## src/rtl/router_input_port.sv

```systemverilog
// Router input stage: DEPTH-entry flit FIFO with registered credit return and
// XY-routed one-hot output-port request for the head flit.
module router_input_port #(
    parameter int unsigned DATA_W = 20,
    parameter int unsigned DEPTH  = 4,
    parameter int unsigned MY_X   = 0,
    parameter int unsigned MY_Y   = 0
) (
    input  logic              clk,
    input  logic              RST,
    input  logic [DATA_W-1:0] in_data,
    input  logic              in_valid,
    output logic              credit_out,
    output logic [DATA_W-1:0] out_data,
    output logic              out_valid,
    output logic [4:0]        out_port,
    input  logic              out_ready,
    output logic              err_overflow
);

    localparam int unsigned PTR_W = (DEPTH > 1) ? $clog2(DEPTH) : 1;
    localparam int unsigned CNT_W = $clog2(DEPTH) + 1;
    localparam logic [PTR_W-1:0] LAST_PTR = PTR_W'(DEPTH - 1);
    localparam logic [CNT_W-1:0] FULL_CNT = CNT_W'(DEPTH);
    localparam logic [2:0] MY_X3 = 3'(MY_X);
    localparam logic [2:0] MY_Y3 = 3'(MY_Y);

    logic [DATA_W-1:0] r_mem [DEPTH];
    logic [PTR_W-1:0]  r_wr_ptr;
    logic [PTR_W-1:0]  r_rd_ptr;
    logic [CNT_W-1:0]  r_count;
    logic              r_credit;
    logic              r_overflow;

    logic              w_full;
    logic              w_push;
    logic              w_pop;
    logic              w_drop;
    logic [2:0]        w_dest_x;
    logic [2:0]        w_dest_y;

    // Fullness is judged on the pre-edge count, so a same-cycle pop never makes room.
    assign w_full = (r_count == FULL_CNT);
    assign w_push = in_valid && !w_full;
    assign w_drop = in_valid && w_full;
    assign w_pop  = out_valid && out_ready;

    always_ff @(posedge clk or posedge RST) begin
        if (RST) begin
            r_wr_ptr   <= '0;
            r_rd_ptr   <= '0;
            r_count    <= '0;
            r_credit   <= 1'b0;
            r_overflow <= 1'b0;
        end else begin
            if (w_push) begin
                r_wr_ptr <= (r_wr_ptr == LAST_PTR) ? '0 : r_wr_ptr + 1'b1;
            end
            if (w_pop) begin
                r_rd_ptr <= (r_rd_ptr == LAST_PTR) ? '0 : r_rd_ptr + 1'b1;
            end
            if (w_push && !w_pop) begin
                r_count <= r_count + 1'b1;
            end else if (w_pop && !w_push) begin
                r_count <= r_count - 1'b1;
            end
            r_credit <= w_pop;
            if (w_drop) begin
                r_overflow <= 1'b1;
            end
        end
    end

    // Storage carries no reset; contents are only visible once count is nonzero.
    always_ff @(posedge clk) begin
        if (w_push) begin
            r_mem[r_wr_ptr] <= in_data;
        end
    end

    assign out_data     = r_mem[r_rd_ptr];
    assign out_valid    = (r_count != '0);
    assign credit_out   = r_credit;
    assign err_overflow = r_overflow;

    assign w_dest_x = out_data[DATA_W-1 -: 3];
    assign w_dest_y = out_data[DATA_W-4 -: 3];

    // X first, then Y; bit0 Local, bit1 East, bit2 West, bit3 North, bit4 South.
    always_comb begin
        out_port = 5'b00000;
        if (out_valid) begin
            if (w_dest_x > MY_X3) begin
                out_port = 5'b00010;
            end else if (w_dest_x < MY_X3) begin
                out_port = 5'b00100;
            end else if (w_dest_y > MY_Y3) begin
                out_port = 5'b01000;
            end else if (w_dest_y < MY_Y3) begin
                out_port = 5'b10000;
            end else begin
                out_port = 5'b00001;
            end
        end
    end

endmodule

```

## config.mk

```make
export PLATFORM = asap7
export DESIGN_NAME = router_input_port
export DESIGN_NICKNAME = d
export VERILOG_FILES = /design/src/rtl/router_input_port.sv
export SDC_FILE = /design/constraint.sdc
export NUM_CORES = 1
export LEC_CHECK = 0
export BUFFER_PORTS_ARGS = -buffer_cell BUFx3_ASAP7_75t_R
export CAP_MARGIN = 5
export CORE_ASPECT_RATIO = 0.7
export CORE_MARGIN = 1.5
export CORE_UTILIZATION = 53
export CORNER = TC
export CTS_CLUSTER_DIAMETER = 15
export CTS_CLUSTER_SIZE = 14
export DETAILED_ROUTE_END_ITERATION = 10
export PLACE_DENSITY_LB_ADDON = 0.3
export SYNTH_ARGS = -nofsm -noshare
export SYNTH_HDL_FRONTEND = slang
export SYNTH_SLANG_ARGS = --single-unit
```

## constraint.sdc

```tcl
# times in ps, capacitances in fF
create_clock -name clk -period 250 [get_ports clk]
set_input_delay 12.5 -clock clk [delete_from_list [all_inputs] [get_ports clk]]
set_output_delay 12.5 -clock clk [all_outputs]
set_load 1 [all_outputs]
```

Word-level counts from Yosys, hierarchy flattened --
Memory sizes are Yosys's and may differ from the RTL's. Cells that the tools add are included.
Operators by class: add/subtract/negate cells 4, $lt $le $gt $ge 2, equal/unequal tests 3, mux-type cells 9, reductions and logical operators 10
Operators by type and width (count):
- 4-bit two-way mux | 3
- 3-bit by 1-bit greater-than comparator with 1-bit output (second input constant) | 2
- 3-bit two-way mux | 2
- 1-bit logical AND | 5
- 2-bit by 1-bit adder with 2-bit output (second input constant) | 2
- 2-bit == test (second input constant) | 2
- 2-bit two-way mux | 2
- 3-bit by 1-bit adder with 3-bit output (second input constant) | 1
- 3-bit == test (second input constant) | 1
- 1-bit zero test | 3
- 3-bit nonzero test | 1
- 3-bit by 1-bit subtractor with 3-bit output (second input constant) | 1
- 1-bit two-way mux | 2
- 2-bit nonzero test | 1
Word-level totals: bits in registers 9, memory bits (writable) 80, word-level logic and storage cells 34, memories kept 1
Memories:
- r_mem | depth 4, bits a word 20, read ports 1, clocked after Yosys merged registers in 0, wr ports 1, line 28 | logic [DATA_W-1:0] r_mem [DEPTH];

Longest topological paths before layout --
Gate-level depths: netlist (run 1).
depth in word-level cells 7, gate-level depth with buffers 8

Worst setup path after synthesis (run 1) --
OpenSTA, ideal clock, no wires.
kind flip-flop to output port, from register r_rd_ptr[0], to output port out_port[0], data arrival time 242.2 ps, path slack -4.7 ps, stages on the path, launching flop included 8, cells stage by stage DFFASRHQNx1 -> BUFx12f -> BUFx12f -> NAND2x1 -> OA211x2 -> OR4x1 -> NOR2x1 -> AND4x2
Between the ends: cells in the longest elaborated chain, start to end 5
RTL lines:
- start: declaration | line 30 | logic [PTR_W-1:0] r_rd_ptr;
- start signal: assignment | line 60 | r_rd_ptr <= (r_rd_ptr == LAST_PTR) ? '0 : r_rd_ptr + 1'b1;
- memory read 4 x 20 bit (*)
- 3-bit by 1-bit greater-than comparator with 1-bit output | line 97 | end else if (w_dest_y > MY_Y3) begin
- 4-bit two-way mux | line 97
- 4-bit two-way mux (*) | line 93 | if (w_dest_x > MY_X3) begin
- 4-bit two-way mux (*) | line 92 | if (out_valid) begin
- end: declaration | line 16 | output logic [4:0] out_port,
Every way passes the cells marked *; elsewhere a longest branch is shown, timed or not.

Worst setup path in the final report (run 1) --
from register r_rd_ptr[0], to output port out_port[3]
The elaborated chain is that of the path after synthesis.

==> impl_metrics.toml, run 1 <==
[layout]
nNetsFinal = 620
area_delta_synth_final_pct = 25.4
drive_gt1_frac = 0.326
utilization = 0.683
diodes = 0
final_cell_mix = "116 x AO21x1, 101 x NOR2x1, 80 x DFFHQNx1"
layout_commonest_cell = "AO21x1"
fillers = 517

[logic_synthesis]
synth_seq_cells = 89
ys_seq_area_frac = 0.451
synthCells = 473
yosysWarnings = 1
avgSynthCellArea_um2 = 0.125
netlist-cell-type-count = 23
syn_area_um2 = 59.3

[power_and_ir_drop]
powerDensity_nw_per_um2 = 36200
total_power_mw = 2.69
pwr-share-clk = 0.109
p_sw_frac = 0.337
combPwrFrac = 0.529
peakVddDrop_v = 0.00996
power.leakage_nw = 62.6
p_int_mw = 1.78
p_seq_frac = 0.362
p_switching_mw = 0.906

[outcome]
failed_checks = "setup timing"
status = "finished with violations"

[global_routing]
grt_use_total = 0.0703
grt_pass1_vias = 3834
grt_pass1_wl_um = 1700
grt_max_degree = 39
grt_overflow = 0

[setup_path]
critPathKind = "reg -> out"
crit_top_cell = "BUFx6f"
crit_required_ps = 238
worstPathMaxFanout = 15
critPathMaxStageDelay_ps = 66
end_kind = "output port"
crit_start = "r_rd_ptr[0]$_DFFE_PP0P_"
startpoint_type = "register"
path_cells = "BUFx6f -> BUFx6f -> NAND2x1 -> OA211x2 -> AO21x1 -> OR3x1 -> AND3x1 -> BUFx3"
r2r-start = "r_count[1]$_DFFE_PP0P_"
rr_worst_depth = 7
slowest_stage = "DFFASRHQNx1"
arrival_ps = 325

[clocking]
clockRootBuffer = "BUFx4"
numCtsBuffers = 9
clock_latency_ps = 65
htreeDepth = 3
path_clk_slew_ps = 27
cts_tree = "done"
clock_path_buffers = 2
clock-sinks = 89

[floorplan]
core_um2 = 109
die-area_um2 = 185
start_util = 0.545
placementRows = 32
die_x_um = 15.6
die_h_um = 11.8
ioPinCount = 52

[place]
dp_hpwl_um = 733
io_buffers = 49
place.gp.congestion = 0.526

[sta]
worst_slack_ps = -87.1
setup_viol_count_final = 23
slew_headroom = 0.843
setup_tns_ps = -1084
max_freq_ghz = 2.97
finalHoldViolCount = 0
slew_viol_final = 0
rsz0062_at_grt = "true"
skew_ps = 4.28
fin_crit_ps = 337
tightestPinTransition_ps = 50.3
fin_crit_sh = 1.35

[drt]
routed_via_density = 6.52
wl_m4_um = 112
avgRoutedWirePerCell_um = 1.78
drt-pass1-iter-count = 2
vias = 4337
wirelength_um = 1180
drc = 0
drtAntennaViolNets = 0
highest_layer = "M5"
m2_length_um = 498
dr_wl_m3_um = 541
drt_iter0_drc = 51

[min_path]
min_delay_path_depth = 4
hold_class = "in -> reg"
hold_start = "in_data[7]"

[job]
maxCapViolations = 0
[critical path: cells and delay by family (launching register included)]
family	cells	cell delay, ps
compound gates	2	65
buf+inv	3	70
flops	1	66
simple gates	3	58
[per-stage QoR]
| stage | setup WS [ps] | std cells | hold slack [ps] | instance area [um^2] |
|---|---|---|---|---|
| detailed placement | -16.0 | 585 | 32.8 | 65.4 |
| CTS | -87.4 | 649 | 0.199 | 71.4 |
| global placement | -11.9 | 585 | 32.2 | 65.4 |
| floorplan | -3.00 | 482 | 10.1 | 59.7 |
| finish | -87.1 | 665 | 1.86 | 74.3 |
| global route | -96.4 | 665 | -0.948 | 74.3 |
[power groups by stage]
stage	logic (mW)	clock network, mW	registers, mW
6_report	1.42	0.292	0.975
5_1_grt	1.49	0.306	0.988
4_1_cts	1.32	0.294	0.974
3_5_place_dp	1.28	0	0.992
3_3_place_gp	1.27	0	0.989
2_1_floorplan	1.01	0	0.982
[synthesized netlist by cell type, drive strengths merged]
cell	instances	area (um^2)
AND2	2	0.175
AND3	5	0.437
AND4	1	0.117
AO21	118	10.3
AO32	1	0.117
BUF	35	3.05
DFFASRHQN	9	3.41
DFFHQN	80	23.3
INV	52	2.27
NAND2	26	2.27
NOR2	101	8.84
NOR3	1	0.160
OA21	2	0.204
OA211	23	2.68
OAI21	1	0.117
OR2	3	0.262
OR3	4	0.350
OR4	1	0.102
TIEHI	1	0.0437
TIELO	1	0.0437
XNOR2	6	0.962
[final timing paths]
check	endpoint	slack [ps]
hold reg to reg	err_overflow$_DFFE_PP0P_	55
setup / recovery	out_port[3]	-87
setup reg to reg	r_mem[2][19]$_DFFE_PP_	2
min in group asynchronous	r_count[1]$_DFFE_PP0P_	19
max in group asynchronous	r_wr_ptr[1]$_DFFE_PP0P_	212
hold / removal	r_mem[1][7]$_DFFE_PP_	2
[registers in the layout, summed over array words and instances (netlist names)]
name and count:
r_wr_ptr 2, r_rd_ptr 2, err_overflow 1, r_count 3, r_mem 80, credit_out 1
[cell families after synthesis]
kind of cell | count (synthesis) | synth area share
AO/OA/AOI/OAI | 145 | 0.227
flip-flops | 89 | 0.451
buffers and inverters | 87 | 0.0898
XOR/XNOR | 6 | 0.0162
AND/OR/NAND/NOR | 144 | 0.215
other | 2 | 0.00148
[routing by layer]
layer / GRT usage / up-vias
M6: 0 / 0
M7: 0 / -
M3: 0.133 / 239
M1: - / 1752
M4: 0.0258 / 36
M2: 0.165 / 2310
M5: 0.0197 / 0
[layout make-up]
cell class                      count  area [um^2]  area share
Clock buffer                       14         1.91      0.0257
Clock inverter                      2        0.175     0.00235
Inverter                           52         2.29      0.0308
Multi-Input combinational cell    295         27.4       0.369
Sequential cell                    89         26.7       0.360
Tap cell                           64         1.87      0.0251
Tie cell                           11        0.481     0.00648
Timing Repair Buffer              138         13.5       0.181
[timing repair]
item / 4_1_cts / 5_1_grt
gates cloned: 0 / 7
hold endpoints to repair: 95 / 10
setup buffers: 2 / 5
resized for setup: 7 / 31
setup endpoints to repair: 25 / 54
hold buffers: 46 / 5
pin swaps: 0 / 1
Note: power is estimated with default switching activity, not from simulation.
==> inputs of run 2 (changes only) <==
--- a/config.mk
+++ b/config.mk
@@ -8,7 +8,7 @@
 export BUFFER_PORTS_ARGS = -buffer_cell BUFx3_ASAP7_75t_R
 export CAP_MARGIN = 5
 export CORE_ASPECT_RATIO = 0.7
-export CORE_MARGIN = 1.5
+export CORE_MARGIN = 1
 export CORE_UTILIZATION = 53
 export CORNER = TC
 export CTS_CLUSTER_DIAMETER = 15
@@ -18,3 +18,4 @@
 export SYNTH_ARGS = -nofsm -noshare
 export SYNTH_HDL_FRONTEND = slang
 export SYNTH_SLANG_ARGS = --single-unit
+export TNS_END_PERCENT = 5
==> run 2 against run 1 <==
The flow still finishes with violations (setup timing). Total power is 4.0% lower. Register-to-register slack better by 7 ps. Clock skew is 0.81 ps lower. Worst setup slack better by 6.3 ps. Die area is 14% lower. First-iteration DRC count is 69% higher. Flip-flop and latch count stayed put. Non-clock buffer count is 15 lower. Maximum frequency is 1.9% higher.
==> impl_metrics.toml, run 2 (synthesis results as in run 1) <==
[global_routing]
m3_usage = 0.151
grt_use_total = 0.0800
grt_pass1_wl_um = 1670
grt_max_degree = 39
m4_usage = 0.0326
m2_usage = 0.187
grt.busiest_layer = "M2"
grt_overflow = 0
grt_pass1_vias = 3813

[setup_path]
end_kind = "output port"
crit_required_ps = 238
r2r_end = "r_mem[0][8]$_DFFE_PP_"
worstPathMaxFanout = 4
r2r-start = "r_count[0]$_DFFE_PP0P_"
r2r_slack_ps = 9
crit_path_end = "out_port[0]"
critPathKind = "reg -> out"
arrival_ps = 318
rr_worst_depth = 6
startpoint_type = "register"
crit_start = "r_rd_ptr[1]$_DFFE_PP0P_"

[outcome]
status = "finished with violations"
failed_checks = "setup timing"

[clocking]
clock_path_buffers = 2
clock-sinks = 89
path_clk_slew_ps = 25
htreeDepth = 3
clockRootBuffer = "BUFx4"
clock_latency_ps = 64
cts_tree = "done"
numCtsBuffers = 9

[drt]
routed_via_density = 6.38
drc = 0
wl_m4_um = 108
wirelength_um = 1000
drt_iter0_drc = 86
drt-pass1-iter-count = 3
avgRoutedWirePerCell_um = 1.55
dr_wl_m3_um = 463
drtAntennaViolNets = 0
m2_length_um = 404
vias = 4137

[sta]
max_freq_ghz = 3.02
finalHoldViolCount = 0
timing.hold.ws_ps = 2.89
fin_crit_sh = 1.32
worst_slack_ps = -80.8
skew_ps = 3.47
fin_crit_ps = 331
rsz0062_at_grt = "true"
tightestPinTransition_ps = 59.2
setup_viol_count_final = 23
slew_viol_final = 0
setup_tns_ps = -1160
slew_headroom = 0.815

[layout]
largest-register = "r_mem"
area_delta_synth_final_pct = 20.7
final_cell_mix = "117 x AO21x1, 101 x NOR2x1, 80 x DFFHQNx1"
diodes = 0
reg_top3 = "r_mem: 80 flops, r_count: 3 flops"
finalNonFillerCells = 648
fillers = 551
utilization = 0.658
finalInstanceArea_um2 = 71.5
largest_reg_flops = 80
drive_gt1_frac = 0.303
nNetsFinal = 605
layout_commonest_cell = "AO21x1"

[power_and_ir_drop]
peakVddDrop_v = 0.00908
total_power_mw = 2.58
powerDensity_nw_per_um2 = 36100
power.leakage_nw = 58.0

[min_path]
min_delay_path_depth = 4
hold_class = "in -> reg"

[place]
dpl-instance-area_um2 = 65.7
dp_hpwl_um = 690
place.gp.congestion = 0.528
dp.cells = 586
pre_cts_slack_ps = -10.1
io_buffers = 49

[floorplan]
die_h_um = 10.8
ioPinCount = 52
core_um2 = 109
die_x_um = 14.6
die-area_um2 = 159
placementRows = 32
start_util = 0.545

[job]
maxCapViolations = 0
## run 2: cell types whose count changed in the layout (fill, tap and decap cells not counted), moves of 2 or more
cell,previous run,this run
BUFx6f,12,8
BUFx10,4,1
AND3x4,2,0
BUFx4f,0,4
BUFx2,53,47
BUFx12f,5,1
## run 2: layout make-up
type	count	area (um^2)	area share
timing repair buffer	123	10.9	0.152
tap	64	1.87	0.0261
inverter	52	2.29	0.0320
tie	11	0.481	0.00673
sequential	89	26.7	0.374
multi-input combinational	295	27.1	0.380
clock buffer	14	2.10	0.0294
## run 2: where the power goes
group | total (mW) | switching [mW] | internal (mW) | leakage, nW
registers | 0.973 | 0.165 | 0.808 | 20.0
logic | 1.31 | 0.560 | 0.752 | 35.2
clock network | 0.298 | 0.135 | 0.163 | 2.85
## run 2: worst max-delay path, stage by stage (launching register included)
cell and delay [ps]:
DFFASRHQNx1 73, BUFx3 29, OA211x2 38, OR4x1 44, NOR2x1 15, AND4x2 36, BUFx3 18
## run 2: how the worst min path moves through the flow
| stage | start | endpoint |
|---|---|---|
| floorplan | RST | credit_out$_DFF_PP0_ |
| finish | out_ready | credit_out$_DFF_PP0_ |
| detailed placement | RST | credit_out$_DFF_PP0_ |
| CTS | out_ready | credit_out$_DFF_PP0_ |
| global placement | RST | credit_out$_DFF_PP0_ |
| global route | in_data[4] | r_mem[0][4]$_DFFE_PP_ |
## run 2: routing by layer
metal  vias to the layer above  share of wire
M7                           -              0
M5                           0          0.027
M4                          35           0.11
M1                        1720              -
M6                           0              0
M3                         187           0.46
M2                        2195           0.40
## run 2: timing repair
action,in CTS,in global routing
gates resized for setup,6,1
endpoints found under the hold margin,95,0
pin swaps,2,0
setup endpoints to repair,23,37
setup buffers,1,1
hold buffers,46,0
==> inputs of run 3 (changes only) <==
--- a/config.mk
+++ b/config.mk
@@ -8,12 +8,13 @@
 export BUFFER_PORTS_ARGS = -buffer_cell BUFx3_ASAP7_75t_R
 export CAP_MARGIN = 5
 export CORE_ASPECT_RATIO = 0.7
-export CORE_MARGIN = 1
 export CORE_UTILIZATION = 53
 export CORNER = TC
 export CTS_CLUSTER_DIAMETER = 15
 export CTS_CLUSTER_SIZE = 14
 export DETAILED_ROUTE_END_ITERATION = 10
+export GPL_TIMING_DRIVEN = 0
+export MAX_ROUTING_LAYER = M5
 export PLACE_DENSITY_LB_ADDON = 0.3
 export SYNTH_ARGS = -nofsm -noshare
 export SYNTH_HDL_FRONTEND = slang
==> run 3 against run 2 <==
The run still ends with setup timing unresolved. Core utilization is 1.4 points higher. Critical path depth is 2 higher. Register-to-register slack worse by 23 ps. Hold slack better by 0.12 ps. Largest cell class unchanged. Total power is 2.2% higher. Maximum frequency is 4.4% lower. Flip-flop and latch count stayed put. Sequential power is 0.9% higher. Non-clock buffer count is 12 higher.
==> impl_metrics.toml, run 3 (synthesis results as in run 1) <==
[sta]
finalHoldViolCount = 0
setup_viol_count_final = 104
timing.hold.ws_ps = 3.01
fin_crit_sh = 1.38
slew_headroom = 0.792
fin_crit_ps = 346
max_freq_ghz = 2.89
slew_viol_final = 0
tightestPinTransition_ps = 66.4
skew_ps = 4.96
worst_slack_ps = -96.0
rsz0062_at_grt = "true"

[clocking]
path_clk_slew_ps = 27
clock_latency_ps = 65
numCtsBuffers = 9
clockRootBuffer = "BUFx4"
clock-sinks = 89
htreeDepth = 3
cts_tree = "done"
clock_path_buffers = 2

[drt]
routed_via_density = 6.49
drt_iter0_drc = 98
drtAntennaViolNets = 0
drc = 0
avgRoutedWirePerCell_um = 1.79
vias = 4297
drt-pass1-iter-count = 4
wirelength_um = 1190

[outcome]
failed_checks = "setup timing"
status = "finished with violations"

[job]
maxCapViolations = 0

[setup_path]
worstPathMaxFanout = 8
path_buf_inv = 3
path_cells = "BUFx12 -> BUFx12f -> NAND2x2 -> OA211x2 -> OR4x1 -> NOR2x1 -> AND4x2 -> BUFx3"
slowest_stage = "DFFASRHQNx1"
crit_required_ps = 238
arrival_ps = 334
critPathKind = "reg -> out"
critPathMaxStageDelay_ps = 62
rr_worst_depth = 6
r2r_end = "r_mem[0][19]$_DFFE_PP_"
cp_top_family = "simple AND/OR/NAND/NOR gates"
r2r-start = "r_count[1]$_DFFE_PP0P_"
startpoint_type = "register"
end_kind = "output port"
r2r_slack_ps = -14

[layout]
diodes = 0
reg_top3 = "r_mem: 80 flops, r_count: 3 flops"
layout_commonest_cell = "AO21x1"
area_delta_synth_final_pct = 23.3
finalNonFillerCells = 662
drive_gt1_frac = 0.324
largest_reg_flops = 80
nNetsFinal = 617
largest-register = "r_mem"
final_cell_mix = "117 x AO21x1, 101 x NOR2x1, 80 x DFFHQNx1"

[min_path]
min_delay_path_depth = 4
whs_endpoint = "r_mem[0][10]$_DFFE_PP_"
hold_class = "in -> reg"
hold_start = "in_data[10]"

[power_and_ir_drop]
peakVddDrop_v = 0.00903
total_power_mw = 2.64
powerDensity_nw_per_um2 = 36100
power.leakage_nw = 60.2

[global_routing]
grt_use_total = 0.122
grt_overflow = 0
grt_max_degree = 16
grt_pass1_vias = 4040
grt_pass1_wl_um = 1910

[place]
place.gp.congestion = 0.578
dp.cells = 595
io_buffers = 49
pre_cts_slack_ps = -30.5
dp_hpwl_um = 811

[floorplan]
ioPinCount = 52
die_h_um = 10.8
placementRows = 32
die_x_um = 14.6
die-area_um2 = 159
start_util = 0.545
core_um2 = 109
==> run 3: changes by cell type in the layout (fill, tap and decap cells not counted), moves of 2 or more <==
cell and delta:
AND3x4 +2, BUFx6f +5, BUFx2 +9, NAND2x2 +3, AND2x4 +2, INVx3 +2
BUFx3 -3, NAND2x1 -3, AND2x2 -2
==> run 3: repair_timing <==
item,CTS,global route
hold buffers,46,1
resized for setup,33,20
endpoints found under the hold margin,95,1
pin swaps,9,7
setup buffers,4,0
setup endpoints to repair,106,106
cloned,0,0
==> run 3: report_power, final <==
| group | switching (mW) | total, mW | internal [mW] | leakage (nW) |
|---|---|---|---|---|
| Combinational | 0.594 | 1.39 | 0.793 | 37.8 |
| Clock | 0.143 | 0.272 | 0.129 | 2.41 |
| Sequential | 0.174 | 0.982 | 0.808 | 20.0 |
==> run 3: layout make-up <==
class | instances | area (um^2)
multi-input cells | 295 | 27.7
plain buffers | 35 | 3.99
well taps | 64 | 1.87
tie cells | 11 | 0.481
repair buffers | 100 | 8.18
fillers | 543 | 35.6
inverters | 52 | 2.27
clock inverters | 3 | 0.248
clock buffers | 13 | 1.66
flip-flops and latches | 89 | 26.7
==> run 3: how the worst max path moves through the flow <==
stage	from	end	slack, ps	cells after the start
after floorplan	r_rd_ptr[0]$_DFFE_PP0P_	out_port[0]	-3	7
after global placement	r_rd_ptr[1]$_DFFE_PP0P_	out_port[0]	-30	7
after detailed placement	r_rd_ptr[1]$_DFFE_PP0P_	out_port[0]	-30	7
after CTS	r_rd_ptr[0]$_DFFE_PP0P_	out_port[0]	-96	8
after global routing	r_rd_ptr[0]$_DFFE_PP0P_	out_port[0]	-104	8
final	r_rd_ptr[0]$_DFFE_PP0P_	out_port[0]	-96	8
==> run 3: routing by layer <==
| layer | share of wire | vias to the layer above | wire [um] | track usage |
|---|---|---|---|---|
| M4 | 0.12 | 36 | 143 | 0.0326 |
| M3 | 0.46 | 264 | 542 | 0.177 |
| M6 | 0 | 0 | 0 | - |
| M7 | 0 | - | 0 | - |
| M1 | - | 1746 | - | - |
| M2 | 0.40 | 2251 | 474 | 0.230 |
| M5 | 0.021 | 0 | 25 | 0.0191 |
==> run 3: metrics by stage <==
step	setup TNS, ps	cell area [um^2]	utilization
finish	-2207	73.1	0.672
global route	-2970	73.1	0.672
CTS	-2630	72.4	0.666
detailed placement	-2051	65.8	0.605
global placement	-1904	65.8	0.605
floorplan	-3.00	59.7	-
==> run 3: worst min-delay path: stages <==
cell,delay [ps]
BUFx2,15
BUFx3,16
BUFx2,20
AO21x1,21
